$ cat config.mk
export PLATFORM = asap7
export DESIGN_NAME = vid_pattern_gen
export DESIGN_NICKNAME = d
export VERILOG_FILES = /design/src/rtl/vid_pattern_gen.sv
export SDC_FILE = /design/constraint.sdc
export NUM_CORES = 1
export LEC_CHECK = 0
export ABC_AREA = 1
export ABC_CLOCK_PERIOD_IN_PS = 325
export BUFFER_PORTS_ARGS = -buffer_cell BUFx2_ASAP7_75t_R
export CAP_MARGIN = 10
export CORE_ASPECT_RATIO = 1.75
export CORE_MARGIN = 2.5
export CORE_UTILIZATION = 60
export CORNER = BC
export CTS_CLUSTER_DIAMETER = 40
export CTS_CLUSTER_SIZE = 16
export DETAILED_ROUTE_END_ITERATION = 8
export GPL_ROUTABILITY_DRIVEN = 0
export PLACE_DENSITY = 0.81
export RECOVER_POWER = 25
export SLEW_MARGIN = 20
export SYNTH_ARGS = -nofsm -noshare
export SYNTH_HDL_FRONTEND = slang
export SYNTH_SLANG_ARGS = --single-unit
$ cat constraint.sdc
# times in ps, capacitances in fF
create_clock -name clk -period 325 [get_ports clk]
set_input_delay 16.25 -clock clk [delete_from_list [all_inputs] [get_ports clk]]
set_output_delay 16.25 -clock clk [all_outputs]
set_load 10 [all_outputs]
$ cat src/rtl/vid_pattern_gen.sv
// vid_pattern_gen: raster timing generator with four selectable test patterns.
// Ports: clk pixel clock; rst_n async active-low reset; en run request (sampled at frame
// boundaries); pattern_sel 0 solid/1 ramp/2 colour bars/3 checkerboard; de_out, h_sync_out,
// v_sync_out, pixel_out {R,G,B} registered stream; frame_start pulse on first active pixel;
// frame_cnt frames started since reset.
// Optional: define VPG_BORDER_EN for a 1-pixel white border over the active picture.
module vid_pattern_gen #(
   parameter int          H_ACTIVE  = 16,
   parameter int          H_FP      = 2,
   parameter int          H_SYNC    = 4,
   parameter int          H_BP      = 2,
   parameter int          V_ACTIVE  = 8,
   parameter int          V_FP      = 1,
   parameter int          V_SYNC    = 2,
   parameter int          V_BP      = 1,
   parameter logic        SYNC_POL  = 1'b1,
   parameter logic [23:0] SOLID_RGB = 24'h0000FF,
   parameter int          CHK_SHIFT = 2
) (
   input  logic        clk,
   input  logic        rst_n,
   input  logic        en,
   input  logic [1:0]  pattern_sel,
   output logic        de_out,
   output logic        h_sync_out,
   output logic        v_sync_out,
   output logic [23:0] pixel_out,
   output logic        frame_start,
   output logic [15:0] frame_cnt
);
   localparam int H_TOTAL = H_ACTIVE + H_FP + H_SYNC + H_BP;
   localparam int V_TOTAL = V_ACTIVE + V_FP + V_SYNC + V_BP;
   // One shared counter width wide enough for both axes, the ramp byte and the checker bit.
   localparam int CH = $clog2(H_TOTAL);
   localparam int CV = $clog2(V_TOTAL);
   localparam int W0 = CH > CV ? CH : CV;
   localparam int W1 = W0 > 8 ? W0 : 8;
   localparam int W  = W1 > CHK_SHIFT ? W1 : CHK_SHIFT + 1;
   localparam logic [W-1:0] HA     = W'(H_ACTIVE);
   localparam logic [W-1:0] H_LAST = W'(H_TOTAL - 1);
   localparam logic [W-1:0] HS0    = W'(H_ACTIVE + H_FP);
   localparam logic [W-1:0] HS1    = W'(H_ACTIVE + H_FP + H_SYNC);
   localparam logic [W-1:0] VA     = W'(V_ACTIVE);
   localparam logic [W-1:0] V_LAST = W'(V_TOTAL - 1);
   localparam logic [W-1:0] VS0    = W'(V_ACTIVE + V_FP);
   localparam logic [W-1:0] VS1    = W'(V_ACTIVE + V_FP + V_SYNC);
   localparam logic [W-1:0] BAR_W  = W'(H_ACTIVE / 8);
`ifdef VPG_BORDER_EN
   localparam logic [W-1:0] HA_LAST = W'(H_ACTIVE - 1);
   localparam logic [W-1:0] VA_LAST = W'(V_ACTIVE - 1);
`endif

   typedef enum logic {IDLE, RUN} state_t;

   state_t      state_q, state_d;
   logic [W-1:0] h_q, h_d, v_q, v_d;
   logic [1:0]  pat_q, pat_d;
   logic        de_q, de_d, hs_q, hs_d, vs_q, vs_d, fs_q, fs_d;
   logic [23:0] pix_q, pix_d;
   logic [15:0] fc_q, fc_d;
   logic        run, origin, line_end, frame_end, de, chk;
   logic [1:0]  pat;
   logic [2:0]  bar;
   logic [23:0] rgb;
`ifdef VPG_BORDER_EN
   logic        border;
`endif

   always_comb begin
      run       = state_q == RUN;
      origin    = h_q == '0 && v_q == '0;
      line_end  = h_q == H_LAST;
      frame_end = line_end && v_q == V_LAST;
      // The pattern is taken live on the first pixel so a new selection applies to a whole frame.
      pat       = origin ? pattern_sel : pat_q;
      state_d   = run ? ((frame_end && !en) ? IDLE : RUN) : (en ? RUN : IDLE);
      h_d       = (run && !line_end) ? h_q + 1'b1 : '0;
      v_d       = !run ? '0 : line_end ? (frame_end ? '0 : v_q + 1'b1) : v_q;
      pat_d     = run ? pat : pat_q;
      de        = h_q < HA && v_q < VA;
      bar       = 3'(h_q / BAR_W);
      chk       = h_q[CHK_SHIFT] ^ v_q[CHK_SHIFT];
      // Bar order white..black: R off on bars 2,3,6,7; G off on 4..7; B off on odd bars.
      rgb       = pat == 2'd0 ? SOLID_RGB
                : pat == 2'd1 ? {3{h_q[7:0]}}
                : pat == 2'd2 ? {{8{~bar[1]}}, {8{~bar[2]}}, {8{~bar[0]}}}
                :               {24{chk}};
`ifdef VPG_BORDER_EN
      border    = h_q == '0 || h_q == HA_LAST || v_q == '0 || v_q == VA_LAST;
      pix_d     = (run && de) ? (border ? 24'hFFFFFF : rgb) : '0;
`else
      pix_d     = (run && de) ? rgb : '0;
`endif
      de_d      = run && de;
      hs_d      = (run && h_q >= HS0 && h_q < HS1) ? SYNC_POL : ~SYNC_POL;
      vs_d      = (run && v_q >= VS0 && v_q < VS1) ? SYNC_POL : ~SYNC_POL;
      fs_d      = run && origin;
      fc_d      = fs_d ? fc_q + 16'd1 : fc_q;
   end

   always_ff @(posedge clk or negedge rst_n) begin
      if (!rst_n) begin
         state_q <= IDLE;
         h_q     <= '0;
         v_q     <= '0;
         pat_q   <= '0;
         de_q    <= 1'b0;
         hs_q    <= ~SYNC_POL;
         vs_q    <= ~SYNC_POL;
         pix_q   <= '0;
         fs_q    <= 1'b0;
         fc_q    <= '0;
      end else begin
         state_q <= state_d;
         h_q     <= h_d;
         v_q     <= v_d;
         pat_q   <= pat_d;
         de_q    <= de_d;
         hs_q    <= hs_d;
         vs_q    <= vs_d;
         pix_q   <= pix_d;
         fs_q    <= fs_d;
         fc_q    <= fc_d;
      end
   end

   assign de_out      = de_q;
   assign h_sync_out  = hs_q;
   assign v_sync_out  = vs_q;
   assign pixel_out   = pix_q;
   assign frame_start = fs_q;
   assign frame_cnt   = fc_q;
endmodule

# After elaboration in Yosys (flattened, before gate mapping)
# Index checks and enable logic that the tools add are counted.
# totals
output_inout_bits	44
register_bits	63
# op_classes
bitwise	4
order_cmp	6
n_mux	14
n_reduce_logical	16
addsub	3
n_eq_ne	5
# ops
cell	n
two-way mux 24 bit	4
two-way mux 8 bit	4
adder 16 x 1 -> 16 bit, second input constant	1
adder 8 x 1 -> 8 bit, second input constant	2
zero test 8 bit	2
less-than comparator 8 x 4 -> 1 bit, second input constant	2
less-than comparator 8 x 5 -> 1 bit, second input constant	2
logical AND 1 bit	11
== test 8 x 4 -> 1 bit, second input constant	1
== test 8 x 5 -> 1 bit, second input constant	1
>= comparator 8 x 4 -> 1 bit, second input constant	1
>= comparator 8 x 5 -> 1 bit, second input constant	1
two-way mux 1 bit	5
NOT 1 bit	3
== test 2 x 1 -> 1 bit, second input constant	1
== test 2 bit, second input constant	1
zero test 1 bit	2
zero test 2 bit	1
two-way mux 2 bit	1
inequality test 2 x 1 -> 1 bit, second input constant	1
XOR 1 bit	1

# Logic depth before layout (Yosys ltp)
# Gate-level depths: netlist of run 1.
# depth
depth_word	8
ltp_mapped	10
ltp_nobuf	9

# Worst setup path after synthesis of run 1
# No wires, ideal clock.
# synth_timing
path_kind	register to register
start	register h_q[0]
end	register pix_q[0], in the netlist pixel_out[0]
path_stages_with_launch	10
period_less_slack_ps	220.2
setup_slack_ps	104.8
arrival_time_ps	205.0
path_buffers	0
cell_sequence	DFFASRHQNx1 > NAND2x2 > NOR2x1 > NAND2x2 > INVx3 > NAND2x2 > OAI21x1 > NAND3x1 > OAI21x1 > AOI21x1
# synth_via
elab_chain_cells	8
# synth_rtl
element	line	source
start: declaration	56	logic [W-1:0] h_q, h_d, v_q, v_d;
start signal: assignment	104	h_q <= '0;
start signal: assignment	115	h_q <= h_d;
zero test 8 bit	71	origin = h_q == '0 && v_q == '0;
logical AND 1 bit	71	
two-way mux 2 bit	75	pat = origin ? pattern_sel : pat_q;
== test 2 bit	86	: pat == 2'd2 ? {{8{~bar[1]}}, {8{~bar[2]}}, {8{~bar[0]}}}
two-way mux 24 bit	86	
two-way mux 24 bit	85	: pat == 2'd1 ? {3{h_q[7:0]}}
two-way mux 24 bit	84	rgb = pat == 2'd0 ? SOLID_RGB
two-way mux 24 bit *	92	pix_d = (run && de) ? rgb : '0;
via pix_d[0]	59	logic [23:0] pix_q, pix_d;
end signal: assignment	121	pix_q <= pix_d;
end: declaration	59	
# The timed path passes the listed nets; every way through them passes the cells marked *.
# A chain may end at the register's enable or synchronous reset.

# Worst setup path in the final report of run 1
# layout_timing
start	register h_q[2]
end	register pix_q[18], in the netlist pixel_out[18]
# The elaborated chain is that of the path after synthesis.

==> reports/results.ini, run 1 <==
[clock_network]
cts_sinks = 54
ctsLongestPathBuffers = 2
cts_buffers = 5
cts.clk_slew.worst_paths_ps = 21
cts_setup_buffers = 0
ctsResizeCount = 0
cts_max_level = 2
cts_hold_buf = 2
insertion_delay_ps = 44
clockRootBuffer = BUFx4
cts_tree = built

[setup_path]
cp_num_cells = 7
reg2reg_from = h_q[2]$_DFF_PN0_
max_stage_delay_ps = 66
crit_fanout = 10
critPathRequiredTime_ps = 354
startpoint = h_q[2]$_DFF_PN0_
worst_path_dominant_cell_family = compound AO/OA/AOI/OAI gates
path_cells = NAND2x1 -> NOR2x1 -> NAND2x2 -> OR2x2 -> OAI21x1 -> AO21x1 -> AOI21x1
cp_data_arrival_time_ps = 279
critical_path_class = reg -> reg
rrSetupSlack_ps = 75
setup.worst_path.start_class = flip-flop
cp-endpoint = pixel_out[18]$_DFF_PN0_
r2r-end = pixel_out[18]$_DFF_PN0_
path_buf_inv = 0
endpoint_kind = flip-flop
cp_slowest_cell = DFFASRHQNx1
reg2reg_depth = 7

[layout]
insertedDiodeCount = 0
nets = 425
n_fill_cell = 432
final_cell_mix = INVx1, DFFASRHQNx1, TIEHIx1, BUFx2, NOR2x1
final_common_cell = INVx1
seqCellArea_um2 = 20.5
drive_gt1_frac = 0.249
finalNonFillerCells = 503
syn_to_final_growth_pct = 17.6
multi_input_comb_area_um2 = 19.8

[sta]
finalSetupTns_ps = 0
tightestPinTransition_ps = 175
fmax_ghz = 4.00
final_hold_viol_count = 0
final_max_slew_viol_count = 0
finalCritPeriodShare = 0.770
clock_skew_ps = 3.17
setup_viol = 0
final.min_clock_period_ps = 250
slew_headroom = 0.453
rsz0062_at_grt = no

[run_status]
status = completed

[global_routing]
busiest_layer = M3
grt_pass1_vias = 2785
use_m2 = 0.0935
grtUsagem4 = 0.0188
m3_usage = 0.124
grt_max_degree = 55
overflow = 0
grt_use_total = 0.0529
grt_first_pass_wirelength_um = 1320

[route]
avgRoutedWirePerCell_um = 1.57
wirelength_um = 789
drt_iter0_markers = 108
postRouteAntennaNets = 0
vias_per_cell = 5.57
dr_total_vias = 2803
route.detailed.drc = 0
firstDrtPassIters = 3

[run]
drv_cap = 0

[power_and_ir_drop]
leakage_uw = 0.0240
ir_drop_v = 0.00570
power.density_nw_per_um2 = 20800

[worst_hold_path]
hold_class = in -> async

[synthesis]
seq_area_frac_synth = 0.456
synthArstFlopShare = 1.00
ys.flop_type = DFFASRHQNx1
synth_area_um2 = 44.9
ys_ff_latch = 54
yosysUniqueCellTypes = 30
synth.avg_cell_area_um2 = 0.138
synthCells = 325
synth-warning-count = 1

[floorplan]
die_y_um = 16.4
coreArea_um2 = 71.7
initial_core_util = 0.626
rows = 41
die_width_um = 11.5
ioPinCount = 49
fp.dieArea_um2 = 190

[placement]
dp_hpwl_um = 645
place_inst = 493
io_buffer_count = 48

## cells in the mapped netlist, types with 2 or more instances
cell type,number,area share
NAND3x1,7,0.025
AND2x2,9,0.018
NAND2x1,27,0.053
AO21x1,21,0.041
AND4x1,2,0.0045
OA21x2,9,0.020
AOI21x1,22,0.057
NOR2x2,3,0.0097
NOR2x1,31,0.060
OR3x1,2,0.0039
DFFASRHQNx1,54,0.46
BUFx6f,3,0.0097
INVx3,2,0.0032
INVx1,63,0.061
AND3x1,14,0.027
BUFx2,13,0.021
OAI21x1,14,0.036
XOR2x2,9,0.032
NAND2x2,9,0.029
## state kept, by name, summed over array words and instances, names as in the netlist
| register | count |
|---|---|
| de_out | 1 |
| frame_cnt | 16 |
| frame_start | 1 |
| h_q | 8 |
| h_sync_out | 1 |
| pat_q | 2 |
| pixel_out | 15 |
| run | 1 |
| v_q | 8 |
| v_sync_out | 1 |
## worst min-delay path by stage
stage               startpoint                 endpoint  slack (ps)  depth (start not counted)
floorplan                rst_n         de_out$_DFF_PN0_        -0.7                          0
global placement            en            run$_DFF_PN0_          36                          2
detailed placement          en            run$_DFF_PN0_          37                          2
CTS                      rst_n     h_sync_out$_DFF_PN0_           7                          1
global route             rst_n     h_sync_out$_DFF_PN0_           8                          1
finish                   rst_n  pixel_out[11]$_DFF_PN0_           4                          1
## cell type report
class	count	share of cell area
repair buffers	52	0.0724
clock buffers	8	0.0188
flip-flops and latches	54	0.388
multi-input cells	187	0.374
well taps	82	0.0453
tie cells	54	0.0447
inverters	66	0.0566
## per-layer routing
metal	routed length, um	vias to the layer above
M1	-	1131
M2	245	1518
M3	451	123
M4	63	31
M5	28	0
M6	0	0
M7	0	-
## logic make-up (layout without fill, tap and decap cells)
group,after synthesis,count (layout),share of synthesized area
simple gates,109,109,0.243
xor+xnor,10,10,0.0357
flops,54,54,0.456
other cells,1,54,0.000974
buf+inv,83,126,0.103
compound gates,68,68,0.161
## report_power, final
part	switching, uW	leakage, uW	internal (uW)
combinational	439	0.0175	184
clock	74.6	0.000805	75.5
sequential	56.0	0.00574	268
total	570	0.0240	528
## stage by stage
stage,worst slack [ps],area (um^2),util,hold slack (ps),power (uW)
global placement,83.8,51.7,0.720,36.2,951
detailed placement,79.9,51.7,0.720,36.7,957
global route,65.7,52.8,0.736,8.26,1140
CTS,75.6,52.8,0.736,6.54,1100
finish,74.7,52.8,0.736,3.52,1100
floorplan,105,47.2,-,-0.653,896
(Power assumes the default switching activity.)
==> run 2, diff against run 1 <==
--- a/config.mk
+++ b/config.mk
@@ -5,19 +5,19 @@
 export SDC_FILE = /design/constraint.sdc
 export NUM_CORES = 1
 export LEC_CHECK = 0
-export ABC_AREA = 1
-export ABC_CLOCK_PERIOD_IN_PS = 325
+export ABC_AREA = 0
+export ABC_CLOCK_PERIOD_IN_PS = 247
 export BUFFER_PORTS_ARGS = -buffer_cell BUFx2_ASAP7_75t_R
 export CAP_MARGIN = 10
 export CORE_ASPECT_RATIO = 1.75
 export CORE_MARGIN = 2.5
-export CORE_UTILIZATION = 60
+export CORE_UTILIZATION = 57
 export CORNER = BC
 export CTS_CLUSTER_DIAMETER = 40
 export CTS_CLUSTER_SIZE = 16
 export DETAILED_ROUTE_END_ITERATION = 8
 export GPL_ROUTABILITY_DRIVEN = 0
-export PLACE_DENSITY = 0.81
+export PLACE_DENSITY = 0.78
 export RECOVER_POWER = 25
 export SLEW_MARGIN = 20
 export SYNTH_ARGS = -nofsm -noshare
==> constraint.sdc (replaced) <==
# times in ps, capacitances in fF
create_clock -name clk -period 247 [get_ports clk]
set_input_delay 12.35 -clock clk [delete_from_list [all_inputs] [get_ports clk]]
set_output_delay 12.35 -clock clk [all_outputs]
set_load 10 [all_outputs]
==> run 2 against run 1 <==
Compared with the run above: largest power group unchanged; first-iteration DRC count decreased by 77%; combinational power increased by 35%; critical endpoint is now v_q[7]$_DFFE_PN0P_; routed wire length decreased by 7.5%; synthesized cell count decreased by 17%; register-to-register slack got worse by 61 ps; clock power increased by 27%; largest cell class unchanged; clock skew increased by 0.67 ps; die area decreased by 3.4%; design area decreased by 5.2%.
==> reports/results.ini, run 2 <==
[run_status]
status = completed

[sta]
fmax_ghz = 4.29
clock_skew_ps = 3.84
final_max_slew_viol_count = 0
finalSetupTns_ps = 0
final.min_clock_period_ps = 233
slew_headroom = 0.455
final_hold_viol_count = 0
tightestPinTransition_ps = 174
setup_viol = 0
finalCritPeriodShare = 0.944
rsz0062_at_grt = no

[floorplan]
die_y_um = 16.1
initial_core_util = 0.591
ioPinCount = 49
coreArea_um2 = 68.2
fp.dieArea_um2 = 183
rows = 40
die_width_um = 11.4

[route]
wirelength_um = 730
vias_per_cell = 5.55
avgRoutedWirePerCell_um = 1.56
postRouteAntennaNets = 0
dr_total_vias = 2596
drt_iter0_markers = 25
route.detailed.drc = 0
firstDrtPassIters = 2

[layout]
final_cell_mix = BUFx2, DFFASRHQNx1, TIEHIx1, INVx1, OA21x2
final_common_cell = BUFx2
nets = 392
largest_reg_flops = 16
finalNonFillerCells = 468
drive_gt1_frac = 0.384
insertedDiodeCount = 0
syn_to_final_growth_pct = 24.0
n_fill_cell = 348

[global_routing]
grt_max_degree = 55
grt_pass1_vias = 2511
grt_use_total = 0.0493
overflow = 0
grt_first_pass_wirelength_um = 1180

[clock_network]
cts_tree = built
clockRootBuffer = BUFx4
ctsLongestPathBuffers = 2
cts_setup_buffers = 0
ctsResizeCount = 0
cts.clk_slew.worst_paths_ps = 23
insertion_delay_ps = 45
cts_sinks = 54
cts_max_level = 2
cts_buffers = 5

[synthesis]
synthCells = 271
synth_area_um2 = 40.4
ys_ff_latch = 54
yosysUniqueCellTypes = 36
synthArstFlopShare = 1.00
synth_common_cells = DFFASRHQNx1, INVx1, OA21x2
synth.avg_cell_area_um2 = 0.149
synth-warning-count = 1
yosysTopAreaCellShare = 0.507
post-synth-top-count-cell = DFFASRHQNx1
synth_area_leaders = DFFASRHQNx1, XNOR2x2, INVx1
ys.flop_type = DFFASRHQNx1
seq_area_frac_synth = 0.507
synth_area_leader_cell = DFFASRHQNx1

[worst_hold_path]
whs_path_depth = 4
holdPathEnd = pat_q[1]$_DFFE_PN0P_
hold_class = in -> reg
min-delay-start = pattern_sel[1]

[setup_path]
reg2reg_from = v_q[0]$_DFFE_PN0P_
crit_fanout = 5
reg2reg_depth = 6
endpoint_kind = flip-flop
cp_data_arrival_time_ps = 266
critPathRequiredTime_ps = 280
r2r-end = v_q[7]$_DFFE_PN0P_
setup.worst_path.start_class = flip-flop
critical_path_class = reg -> reg
rrSetupSlack_ps = 14

[power_and_ir_drop]
leakage_uw = 0.0255
p_switching_uw = 658
power.density_nw_per_um2 = 28800
intPower_uw = 785
swShare = 0.456
pwr-share-comb = 0.581
ir_drop_v = 0.00679
clockPowerShare = 0.132
p_seq_frac = 0.286

[placement]
dp_hpwl_um = 588
io_buffer_count = 48
place_inst = 452

[run]
drv_cap = 0

## run 2: cell count changes after synthesis, moves of 14 or more
cell,before,now
AOI21x1,22,4
NOR2x1,31,13
NAND2x1,27,10
INVx1,63,49
XNOR2x2,1,17
## run 2: final cells by class
type,instances,area (um^2),share of cell area
clock buffer,6,0.744,0.0149
multi-input combinational,150,16.2,0.324
inverter,49,2.14,0.0428
clock inverter,2,0.190,0.00379
tie,54,2.36,0.0472
sequential,54,20.5,0.409
timing repair buffer,73,5.57,0.111
tap,80,2.33,0.0466
## run 2: stage by stage
stage | instance area, um^2 | hold slack, ps | util | setup slack (ps) | power, uW
after floorplan | 42.7 | -4.55 | - | 8.16 | 1140
after global placement | 48.5 | 25.6 | 0.711 | 22.3 | 1250
after detailed placement | 48.5 | 25.7 | 0.711 | 17.8 | 1260
after CTS | 50.0 | 0.657 | 0.732 | 14.2 | 1450
after global routing | 50.0 | 7.24 | 0.733 | 9.63 | 1490
final | 50.0 | 8.51 | 0.733 | 13.7 | 1440
## run 2: metal layers
| layer | up-vias | wire length [um] | GRT usage |
|---|---|---|---|
| M1 | 1036 | - | - |
| M2 | 1405 | 230 | 0.0849 |
| M3 | 125 | 414 | 0.116 |
| M4 | 30 | 65 | 0.0220 |
| M5 | 0 | 20 | 0.0137 |
| M6 | 0 | 0 | 0 |
| M7 | - | 0 | 0 |
## run 2: cell families after synthesis
logic type	share of synthesized area
other	0.00108
flip-flops	0.507
XOR/XNOR	0.0918
buffers and inverters	0.0896
adder cells (fa/ha/maj)	0.00325
AO/OA/AOI/OAI	0.109
AND/OR/NAND/NOR	0.198
## run 2: power by group through the flow
stage          Combinational (uW)  Sequential (uW)  Clock (uW)
2_1_floorplan                 721              419           0
4_1_cts                       844              413         193
3_3_place_gp                  833              420           0
3_5_place_dp                  839              421           0
5_1_grt                       870              417         203
6_report                      839              413         191
## run 2: how the worst max path moves through the flow
stage	start	to	cells past startpoint
after global routing	v_q[6]$_DFFE_PN0P_	pixel_out[17]$_DFF_PN0_	6
after floorplan	h_q[1]$_DFF_PN0_	v_q[7]$_DFFE_PN0P_	7
final	v_q[0]$_DFFE_PN0P_	v_q[7]$_DFFE_PN0P_	6
after CTS	v_q[0]$_DFFE_PN0P_	v_q[7]$_DFFE_PN0P_	6
after global placement	v_q[0]$_DFFE_PN0P_	v_q[7]$_DFFE_PN0P_	6
after detailed placement	v_q[0]$_DFFE_PN0P_	v_q[7]$_DFFE_PN0P_	6
## run 2: worst max-delay path, stage by stage (launching register included)
cell	delay, ps
DFFASRHQNx1	55
OR2x4	29
OR5x2	41
OR3x2	31
OR4x2	37
XNOR2x1	20
NOR2x2	7
## run 2: repair_timing
item,4_1_cts,5_1_grt
hold endpoints to repair,3,2
hold buffers,7,1
endpoints found under the setup margin,0,0
==> run 3, diff against run 2 <==
--- a/config.mk
+++ b/config.mk
@@ -10,7 +10,6 @@
 export BUFFER_PORTS_ARGS = -buffer_cell BUFx2_ASAP7_75t_R
 export CAP_MARGIN = 10
 export CORE_ASPECT_RATIO = 1.75
-export CORE_MARGIN = 2.5
 export CORE_UTILIZATION = 57
 export CORNER = BC
 export CTS_CLUSTER_DIAMETER = 40
==> run 3 against run 2 <==
Compared with the run above: the flow now finishes with violations (negative hold slack); first-iteration DRC count grew 88%; maximum frequency grew 0.29%; combinational power shrank 2%; design area shrank 0.17%; via count grew 0.12%; sequential share of layout area grew 0.072 points; power shrank 0.30%; routed wire length shrank 13%; clock power grew 3%; critical path type unchanged; largest power group unchanged.
==> reports/results.ini, run 3 (synthesis results as in run 2) <==
[run_status]
status = finished, violations left
violations = negative hold slack

[layout]
final_area_um2 = 50.0
multi_input_comb_area_um2 = 16.2
insertedDiodeCount = 0
drive_gt1_frac = 0.381
n_fill_cell = 397
syn_to_final_growth_pct = 23.8
nets = 390
final_common_cell = BUFx2
final_cell_mix = BUFx2, DFFASRHQNx1, TIEHIx1, INVx1, OA21x2
largest_reg_flops = 16
seqCellArea_um2 = 20.5

[clock_network]
ctsLongestPathBuffers = 2
cts_hold_buf = 6
cts_setup_buffers = 0
cts.clk_slew.worst_paths_ps = 22
clockRootBuffer = BUFx4
cts_tree = built
cts_max_level = 2
insertion_delay_ps = 45
ctsResizeCount = 0
cts_buffers = 5
cts_sinks = 54

[route]
vias_per_cell = 5.58
postRouteAntennaNets = 0
wirelength_um = 637
drt_iter0_markers = 47
firstDrtPassIters = 3
dr_total_vias = 2599
avgRoutedWirePerCell_um = 1.37
route.detailed.drc = 0

[setup_path]
setup.worst_path.start_class = flip-flop
max_stage_delay_ps = 54
path_cells = OR3x2 -> OR5x2 -> OR3x2 -> OR4x2 -> XNOR2x1 -> NOR2x2
cp_slowest_cell = DFFASRHQNx1
crit_fanout = 5
path_common_cell = OR3x2
critical_path_class = reg -> reg
cp_data_arrival_time_ps = 263
worst_path_dominant_cell_family = simple AND/OR/NAND/NOR gates
path_buf_inv = 0
critPathRequiredTime_ps = 277
endpoint_kind = flip-flop

[sta]
final_hold_viol_count = 2
final_max_slew_viol_count = 0
finalCritPeriodShare = 0.942
whs_ps = -0.693
setup_viol = 0
tightestPinTransition_ps = 167
clock_skew_ps = 3.84
slew_headroom = 0.478
rsz0062_at_grt = no
fmax_ghz = 4.30
final.min_clock_period_ps = 233
finalSetupTns_ps = 0

[global_routing]
grt_max_degree = 55
grt_pass1_vias = 2470
grt_use_total = 0.0760
grt_first_pass_wirelength_um = 1080
overflow = 0

[floorplan]
die_width_um = 8.36
initial_core_util = 0.591
coreArea_um2 = 68.2
ioPinCount = 49
die_y_um = 13.1
fp.dieArea_um2 = 110
rows = 40

[run]
drv_cap = 0

[power_and_ir_drop]
leakage_uw = 0.0255
power.density_nw_per_um2 = 28800
ir_drop_v = 0.00619

[placement]
dp_hpwl_um = 516
io_buffer_count = 48
dpl_cell_area_um2 = 48.5

[worst_hold_path]
hold_class = in -> async

[run 3: cell count changes in the layout (fill, tap and decap cells not counted)]
cell	delta
BUFx2	-1
INVx4	-1
INVx5	-1
BUFx8	+1
[run 3: layout make-up]
| cell class | count | share of cell area |
|---|---|---|
| Tie cell | 54 | 0.0473 |
| Timing Repair Buffer | 71 | 0.109 |
| Sequential cell | 54 | 0.410 |
| Multi-Input combinational cell | 150 | 0.325 |
| Clock buffer | 8 | 0.0198 |
| Tap cell | 80 | 0.0467 |
| Inverter | 49 | 0.0429 |
[run 3: path summary, 6_finish.rpt]
path | from | endpoint | slack (ps) | cells after the start
min | rst_n | h_q[6]$_DFF_PN0_ | -0.7 | 1
max | h_q[0]$_DFF_PN0_ | v_q[7]$_DFFE_PN0P_ | 14 | 6
max reg2reg | h_q[0]$_DFF_PN0_ | v_q[7]$_DFFE_PN0P_ | 14 | 6
max in group asynchronous | rst_n | pat_q[1]$_DFFE_PN0P_ | 216 | 1
min in group clk | en | run$_DFF_PN0_ | 1 | 4
min reg2reg | run$_DFF_PN0_ | v_q[3]$_DFFE_PN0P_ | 50 | 2
[run 3: power breakdown]
part | total (uW) | leakage [uW] | switching, uW | internal [uW]
Combinational | 823 | 0.0190 | 481 | 342
Clock | 197 | 0.000805 | 97.3 | 99.4
Sequential | 418 | 0.00574 | 61.5 | 357
[run 3: layer usage]
| layer | wire [um] | global-route usage | vias to the layer above |
|---|---|---|---|
| M5 | 22 | 0.0289 | 0 |
| M6 | 0 | 0 | 0 |
| M7 | 0 | 0 | - |
| M4 | 52 | 0.0263 | 26 |
| M3 | 367 | 0.182 | 124 |
| M2 | 196 | 0.128 | 1416 |
| M1 | - | - | 1033 |
[run 3: through the flow]
stage	total power, uW	utilization	std cells	worst slack [ps]
2_1_floorplan	1140	-	324	8.16
3_3_place_gp	1240	0.711	452	20.6
3_5_place_dp	1250	0.711	452	20.3
4_1_cts	1440	0.732	466	16.4
5_1_grt	1490	0.732	466	10.8
6_report	1440	0.732	466	14.4
